`src/rtl/probe_rle_encoder_if.sv`:
```
// FX2 IN FIFO (FIFO4) byte port: write data/strobe toward the FIFO, ready back.
interface probe_rle_encoder_if;
  logic [7:0] fifo_data;
  logic       fifo_wr;
  logic       fifo_ready;

  modport master (
    output fifo_data,
    output fifo_wr,
    input  fifo_ready
  );

  modport slave (
    input  fifo_data,
    input  fifo_wr,
    output fifo_ready
  );
endinterface

```
`src/rtl/probe_rle_encoder.sv`:
```
// Run-length compressor for the logic analyzer capture path: emits (value, length-1) byte pairs.
// Optional raw pass-through mode is compiled in with `define PROBE_RLE_BYPASS_EN.
module probe_rle_encoder #(
  parameter int unsigned ADDR_BITS = 4,
  parameter int unsigned MAX_RUN   = 256
) (
  input  logic                 FIFO_clk,
  input  logic                 reset,
  input  logic                 enable,
  input  logic [7:0]           sample,
  input  logic                 clear_overflow,
`ifdef PROBE_RLE_BYPASS_EN
  input  logic                 bypass,
`endif
  probe_rle_encoder_if.master  fifo,
  output logic                 overflow,
  output logic                 activity
);

  localparam int unsigned        DEPTH      = 1 << ADDR_BITS;
  localparam logic [ADDR_BITS:0] FULL_COUNT = (ADDR_BITS+1)'(DEPTH);
  localparam logic [7:0]         RUN_LAST   = 8'(MAX_RUN - 1);

  typedef enum logic [1:0] {
    S_IDLE,
    S_VALUE,
    S_COUNT
  } state_t;

  logic                 r_run_valid;
  logic [7:0]           r_run_val;
  logic [7:0]           r_run_cnt;

  logic [15:0]          r_mem [DEPTH];
  logic [ADDR_BITS-1:0] r_wr_ptr;
  logic [ADDR_BITS-1:0] r_rd_ptr;
  logic [ADDR_BITS:0]   r_count;
  logic [ADDR_BITS:0]   w_count_nxt;

  state_t               r_state;
  state_t               w_state_nxt;

  logic                 w_hold;
  logic                 w_push;
  logic                 w_pop;
  logic                 w_full;
  logic                 w_accept;
  logic                 w_drop;
  logic                 w_ovf_set;
  logic [15:0]          w_head;

`ifdef PROBE_RLE_BYPASS_EN
  assign w_hold = bypass;
`else
  assign w_hold = 1'b0;
`endif

  // A run closes on a value change, on reaching MAX_RUN, or when capture is disabled.
  always_comb begin
    w_push = 1'b0;
    if (!w_hold && r_run_valid) begin
      if (!enable)
        w_push = 1'b1;
      else if ((sample != r_run_val) || (r_run_cnt == RUN_LAST))
        w_push = 1'b1;
    end
  end

  always_ff @(posedge FIFO_clk or posedge reset) begin
    if (reset) begin
      r_run_valid <= 1'b0;
      r_run_val   <= '0;
      r_run_cnt   <= '0;
    end else if (w_hold) begin
      r_run_valid <= 1'b0;
      r_run_val   <= '0;
      r_run_cnt   <= '0;
    end else if (enable) begin
      if (r_run_valid && (sample == r_run_val) && (r_run_cnt != RUN_LAST)) begin
        r_run_cnt <= r_run_cnt + 8'd1;
      end else begin
        r_run_valid <= 1'b1;
        r_run_val   <= sample;
        r_run_cnt   <= '0;
      end
    end else begin
      r_run_valid <= 1'b0;
    end
  end

  assign w_full   = (r_count == FULL_COUNT);
  assign w_pop    = (r_state == S_COUNT) && fifo.fifo_ready && !w_hold;
  // When full, a same-cycle pop frees the head slot, so the push can take it.
  assign w_accept = w_push && (!w_full || w_pop);
  assign w_drop   = w_push && w_full && !w_pop;
  assign w_head   = r_mem[r_rd_ptr];

  always_comb begin
    w_count_nxt = r_count;
    unique case ({w_accept, w_pop})
      2'b10:   w_count_nxt = r_count + 1'b1;
      2'b01:   w_count_nxt = r_count - 1'b1;
      default: w_count_nxt = r_count;
    endcase
  end

  always_ff @(posedge FIFO_clk) begin
    if (w_accept)
      r_mem[r_wr_ptr] <= {r_run_val, r_run_cnt};
  end

  always_ff @(posedge FIFO_clk or posedge reset) begin
    if (reset) begin
      r_wr_ptr <= '0;
      r_rd_ptr <= '0;
      r_count  <= '0;
    end else if (w_hold) begin
      r_wr_ptr <= '0;
      r_rd_ptr <= '0;
      r_count  <= '0;
    end else begin
      if (w_accept)
        r_wr_ptr <= r_wr_ptr + 1'b1;
      if (w_pop)
        r_rd_ptr <= r_rd_ptr + 1'b1;
      r_count <= w_count_nxt;
    end
  end

`ifdef PROBE_RLE_BYPASS_EN
  assign w_ovf_set = w_drop || (w_hold && enable && !fifo.fifo_ready);
`else
  assign w_ovf_set = w_drop;
`endif

  // Set has priority over clear so a drop is never hidden by a concurrent clear.
  always_ff @(posedge FIFO_clk or posedge reset) begin
    if (reset) begin
      overflow <= 1'b0;
      activity <= 1'b0;
    end else begin
      if (w_ovf_set)
        overflow <= 1'b1;
      else if (clear_overflow)
        overflow <= 1'b0;
      activity <= w_accept;
    end
  end

  always_ff @(posedge FIFO_clk or posedge reset) begin
    if (reset)
      r_state <= S_IDLE;
    else
      r_state <= w_state_nxt;
  end

  always_comb begin
    w_state_nxt    = r_state;
    fifo.fifo_data = '0;
    fifo.fifo_wr   = 1'b0;
    if (w_hold) begin
      w_state_nxt    = S_IDLE;
      fifo.fifo_data = sample;
      fifo.fifo_wr   = enable && fifo.fifo_ready;
    end else begin
      unique case (r_state)
        S_IDLE: begin
          if (r_count != '0)
            w_state_nxt = S_VALUE;
        end
        S_VALUE: begin
          fifo.fifo_data = w_head[15:8];
          fifo.fifo_wr   = fifo.fifo_ready;
          if (fifo.fifo_ready)
            w_state_nxt = S_COUNT;
        end
        S_COUNT: begin
          fifo.fifo_data = w_head[7:0];
          fifo.fifo_wr   = fifo.fifo_ready;
          if (fifo.fifo_ready)
            w_state_nxt = (w_count_nxt != '0) ? S_VALUE : S_IDLE;
        end
        default: w_state_nxt = S_IDLE;
      endcase
    end
  end

endmodule

```
`src/flat_wrapper.sv`:
```
// flat-port wrapper written by rule: the top's interface ports become plain ports
module probe_rle_encoder_flat 
#(
  parameter int unsigned ADDR_BITS = 4,
  parameter int unsigned MAX_RUN   = 256
)
  (FIFO_clk, reset, enable, sample, clear_overflow, overflow, activity, fifo_fifo_data, fifo_fifo_wr, fifo_fifo_ready);
  probe_rle_encoder_if fifo_i ();
  input  logic FIFO_clk;
  input  logic reset;
  input  logic enable;
  input  logic [7:0] sample;
  input  logic clear_overflow;
  output logic overflow;
  output logic activity;
  output wire logic [$bits(fifo_i.fifo_data)-1:0] fifo_fifo_data;
  output wire logic [$bits(fifo_i.fifo_wr)-1:0] fifo_fifo_wr;
  input wire logic [$bits(fifo_i.fifo_ready)-1:0] fifo_fifo_ready;
  assign fifo_fifo_data = fifo_i.fifo_data;
  assign fifo_fifo_wr = fifo_i.fifo_wr;
  assign fifo_i.fifo_ready = fifo_fifo_ready;
  probe_rle_encoder #(.ADDR_BITS(ADDR_BITS), .MAX_RUN(MAX_RUN)) u_core (.FIFO_clk(FIFO_clk), .reset(reset), .enable(enable), .sample(sample), .clear_overflow(clear_overflow), .fifo(fifo_i), .overflow(overflow), .activity(activity));
endmodule
```
`config.mk`:
```
export PLATFORM = ihp-sg13g2
export DESIGN_NAME = probe_rle_encoder_flat
export DESIGN_NICKNAME = d
export VERILOG_FILES = /design/src/rtl/probe_rle_encoder_if.sv /design/src/rtl/probe_rle_encoder.sv /design/src/flat_wrapper.sv
export SDC_FILE = /design/constraint.sdc
export NUM_CORES = 1
export LEC_CHECK = 0
export ABC_AREA = 0
export CORE_MARGIN = 17
export CORE_UTILIZATION = 41
export DETAILED_ROUTE_END_ITERATION = 10
export DONT_BUFFER_PORTS = 1
export GPL_TIMING_DRIVEN = 0
export PLACE_DENSITY = 0.69
export SYNTH_ARGS = -nofsm -noshare
export SYNTH_HDL_FRONTEND = slang
export SYNTH_SLANG_ARGS = --single-unit
```
`constraint.sdc`:
```
create_clock -name FIFO_clk -period 2.2 [get_ports FIFO_clk]
set_clock_uncertainty 0.2 [all_clocks]
set_input_delay 0.44 -clock FIFO_clk [delete_from_list [all_inputs] [get_ports FIFO_clk]]
set_output_delay 0.44 -clock FIFO_clk [all_outputs]
set_load 0.02 [all_outputs]
```
==> run summary <==
• **status** finished with violations
• **failing checks** negative setup slack
• **mean routed wirelength per cell** 36.1 um
• **distinct cell type count of the synthesized netlist** 34
• **post-detailed-route DRC marker count** 0
• **first drt pass iteration count** 4
• **worst path cell trace** buf_8, buf_16, buf_16, buf_16, mux4_1, mux4_1, nand2_1, o21ai_1
• **worst setup margin** -0.0244 ns
• **pins over their fanout limit** 0
• **Placement Rows** 65
• **overall power** 0.0194 W
• **placer congestion estimate** 0.460
• **Layout fillers** 3,101
• **overflow left after global routing** 0
• **final standard cell count with taps included and fillers excluded** 1,353
• **top fanout value on the critical path** 8
• **switching power as a share of total power** 21.0%
• **post-CTS clock slew at the launch and capture registers of the worst setup and hold paths** 0.03 ns
• **Mapped Cells** 936
• **antenna diode count** 0
• **setup slack at placement** -0.729 ns
• **register area share after synthesis** 56.2%
• **clock tree from TritonCTS** done
• **first-pass GRT wire length** 71,500 um
• **DIE AREA** 79,700 um^2
• **via count of the routed design** 8,302
• **minimum clock period** 2.22 ns
• **largest cells by area after synthesis** sg13g2_dfrbpq_1 (56%), sg13g2_mux2_1 (20%), sg13g2_mux4_1 (11%)
• **worst stage delay on the critical path** 0.27 ns
• **dpl cells** 1,271
• **worst slew margin relative to its limit** 83.6%
• **sequential power share** 48.1%
• **initial antenna violation count** 0
• **Max Slew Vio Count** 0
• **count of buffer and inverter cells on the critical path** 4
• **biggest area consumer among synthesized cells** sg13g2_dfrbpq_1
• **number of storage elements in the synthesis netlist** 290
• **Internal Dissipation** 0.0153 W
• **largest voltage drop on the vdd net** 7990 uV
• **Initial Utilization** 41.5%
• **total I/O pin count** 24
• **Final Hold Fails** 0
• **average cell area after synthesis** 27.0 um^2
• **number of buffers added by the clock tree synthesis step** 46
• **fraction of final layout cells sized beyond drive strength 1** 16.0%
• **register area** 14,200 um^2
• **CP most frequent cell** sg13g2_buf_16
• **Leak** 2120 nW
• **nature of the critical path startpoint** register
• **nature of the critical path endpoint** output pin
• **Tightest Pin Transition** 0.410 ns
• **most instantiated cells after synthesis** sg13g2_dfrbpq_1 (290), sg13g2_mux2_1 (273), sg13g2_mux4_1 (72)
• **critical-path cell with the highest stage delay** sg13g2_mux4_1
• **root buffer cell** sg13g2_buf_8
• **clock power share** 23.5%
• **fraction of synthesized cell area taken by the top area cell type** 56.2%
• **power share of the combinational group** 28.3%
• **floorplan core area** 60,900 um^2
• **post-detailed-route count of antenna-violating nets** 0
• **areal power density over the cells** 621 nW/um^2
• **total track usage** 8.00%
• **yosys warns** 1
• **maximum capacitance violations** 0
• **final worst hold slack** 0.0493 ns
• **maximum number of pins on one net before global-route repair** 9
• **switching power total** 0.00408 W
• **y dimension of the die** 282 um
• **count of clock tree sinks** 290
• **maximum operating frequency** 450 MHz
• **via/cell ratio** 6.14
• **number of nets in the layout** 1,364
• **setup TNS** -0.0733 ns
• **HPWL after DPL** 37,400 um
• **Period Utilization, post-route** 101%
• **vias in the first global route** 9,001
• **horizontal die dimension** 282 um
• **setup-violating endpoint count in the final report** 6
• **sum of routed wire length over all layers** 48,900 um
• **WS Path Type** reg2out
• **H-tree Lvls** 3
• **Taps Inserted** 0
• **cell family contributing the most delay on the critical path** multiplexers
• **area of combinational cells with multiple inputs** 9660 um^2
• **commonest register cell after synthesis** sg13g2_dfrbpq_1
• **Req. time, crit path** 1.56 ns
• **DRC marker count from the first detailed-route iteration** 406
• **most instantiated library cell after synthesis** sg13g2_dfrbpq_1
• **worst hold path type** in2reg
• **unrepaired setup endpoints after global routing** yes
• **clock tree buffer depth** 3
• **clock latency on the worst-skew pair** 0.31 ns
• **signed area change from the synthesized netlist to the final layout** 23.9%
• **Syn Std Cell Area** 25,300 um^2
• **Port-buffer cells** 0
• **data arrival time of the critical path** 1.58 ns
-- final timing paths --
check	depth (start not counted)	slack [ns]	end	start
worst max-delay path	8	-0.02	fifo_fifo_data[7]	u_core.r_rd_ptr[0]
worst min-delay path	2	0.05	u_core.r_state[1]	fifo_fifo_ready
worst max register to register	13	0.03	u_core.r_mem[8][7]	u_core.r_run_cnt[4]
worst min register to register	1	0.11	u_core.r_mem[15][12]	u_core.r_mem[15][12]
max in group asynchronous	4	0.79	u_core.r_wr_ptr[2]	reset
min in group asynchronous	1	0.24	u_core.r_rd_ptr[3]	reset
-- layer usage --
layer | share of wire (%) | GRT usage (%) | up-vias | wire, um
Metal4 | 3.0 | 0.0162 | 0 | 1450
Metal1 | - | - | 4279 | -
Metal5 | 0 | 0 | - | 0
Metal2 | 51 | 19.4 | 3910 | 25200
Metal3 | 46 | 13.2 | 113 | 22300
-- power by group through the flow --
stage	sequential, W	combinational (W)	clock, W
floorplan	0.00922	0.00366	0
global placement	0.00935	0.00442	0
detailed placement	0.00938	0.00464	0
CTS	0.00935	0.00531	0.00459
global route	0.00945	0.00578	0.00477
finish	0.00935	0.00550	0.00458
-- cell type report --
class,instances,area share (%)
sequential,290,45.4
multi-input combinational,527,30.9
inverter,11,0.191
timing repair buffer,117,5.47
buffer,102,5.48
clock buffer,50,6.62
tie,256,5.94
-- metrics by stage --
| stage | cell area, um^2 | utilization [%] |
|---|---|---|
| after floorplan | 27100 | - |
| after global placement | 27100 | 44.6 |
| after detailed placement | 27700 | 45.5 |
| after CTS | 30800 | 50.6 |
| after global routing | 31300 | 51.4 |
| final | 31300 | 51.4 |
-- state kept, by name, summed over array words and instances (netlist names) --
signal / cells
u_core.activity: 1
u_core.r_count: 5
u_core.r_run_val: 8
u_core.r_wr_ptr: 4
u_core.overflow: 1
u_core.r_run_valid: 1
u_core.r_rd_ptr: 4
u_core.r_state: 2
u_core.r_mem: 256
u_core.r_run_cnt: 8
-- what timing repair did --
action | in CTS | in global routing
hold buffers | 0 | 0
setup buffers | 17 | 20
gates resized for setup | 152 | 50
setup endpoints to repair | 193 | 144
pin swaps | 16 | 21
-- kinds of logic after synthesis --
kind of cell | share of synthesized area (%)
compound gates | 1.63
buf+inv | 5.95
xor+xnor | 1.38
mux | 30.5
flops | 56.2
simple gates | 4.31
other cells | 0.0287
-- cell usage in the layout (no fill, tap or decap) --
cell type | Yosys | layout
sg13g2_xnor2_1 | 13 | 13
sg13g2_buf_8 | 19 | 70
sg13g2_a21oi_2 | 0 | 11
sg13g2_a21o_1 | 1 | 1
sg13g2_nand3_1 | 9 | 9
sg13g2_dfrbpq_1 | 290 | 286
sg13g2_buf_2 | 9 | 22
sg13g2_buf_4 | 26 | 32
sg13g2_nand2_2 | 2 | 9
sg13g2_nor4_1 | 3 | 2
sg13g2_nor2_1 | 18 | 15
sg13g2_a221oi_1 | 5 | 5
sg13g2_nor3_2 | 2 | 3
sg13g2_nand2b_2 | 3 | 3
sg13g2_xor2_1 | 11 | 11
sg13g2_mux2_1 | 273 | 273
sg13g2_or2_1 | 3 | 3
sg13g2_nand4_1 | 4 | 4
sg13g2_a21oi_1 | 20 | 9
sg13g2_nor2_2 | 1 | 4
sg13g2_nor3_1 | 7 | 6
sg13g2_and2_1 | 7 | 7
sg13g2_nand3b_1 | 5 | 5
sg13g2_and4_1 | 5 | 5
sg13g2_nand2_1 | 27 | 20
sg13g2_mux4_1 | 72 | 72
sg13g2_nand2b_1 | 13 | 13
sg13g2_dfrbpq_2 | 0 | 4
sg13g2_tiehi | 1 | 256
sg13g2_buf_1 | 49 | 89
sg13g2_buf_16 | 4 | 56
sg13g2_nor4_2 | 1 | 2
sg13g2_nor2b_1 | 3 | 3
sg13g2_and3_1 | 3 | 3
sg13g2_inv_1 | 11 | 11
sg13g2_o21ai_1 | 16 | 16
No activity file was read; power rests on OpenSTA's default activity.
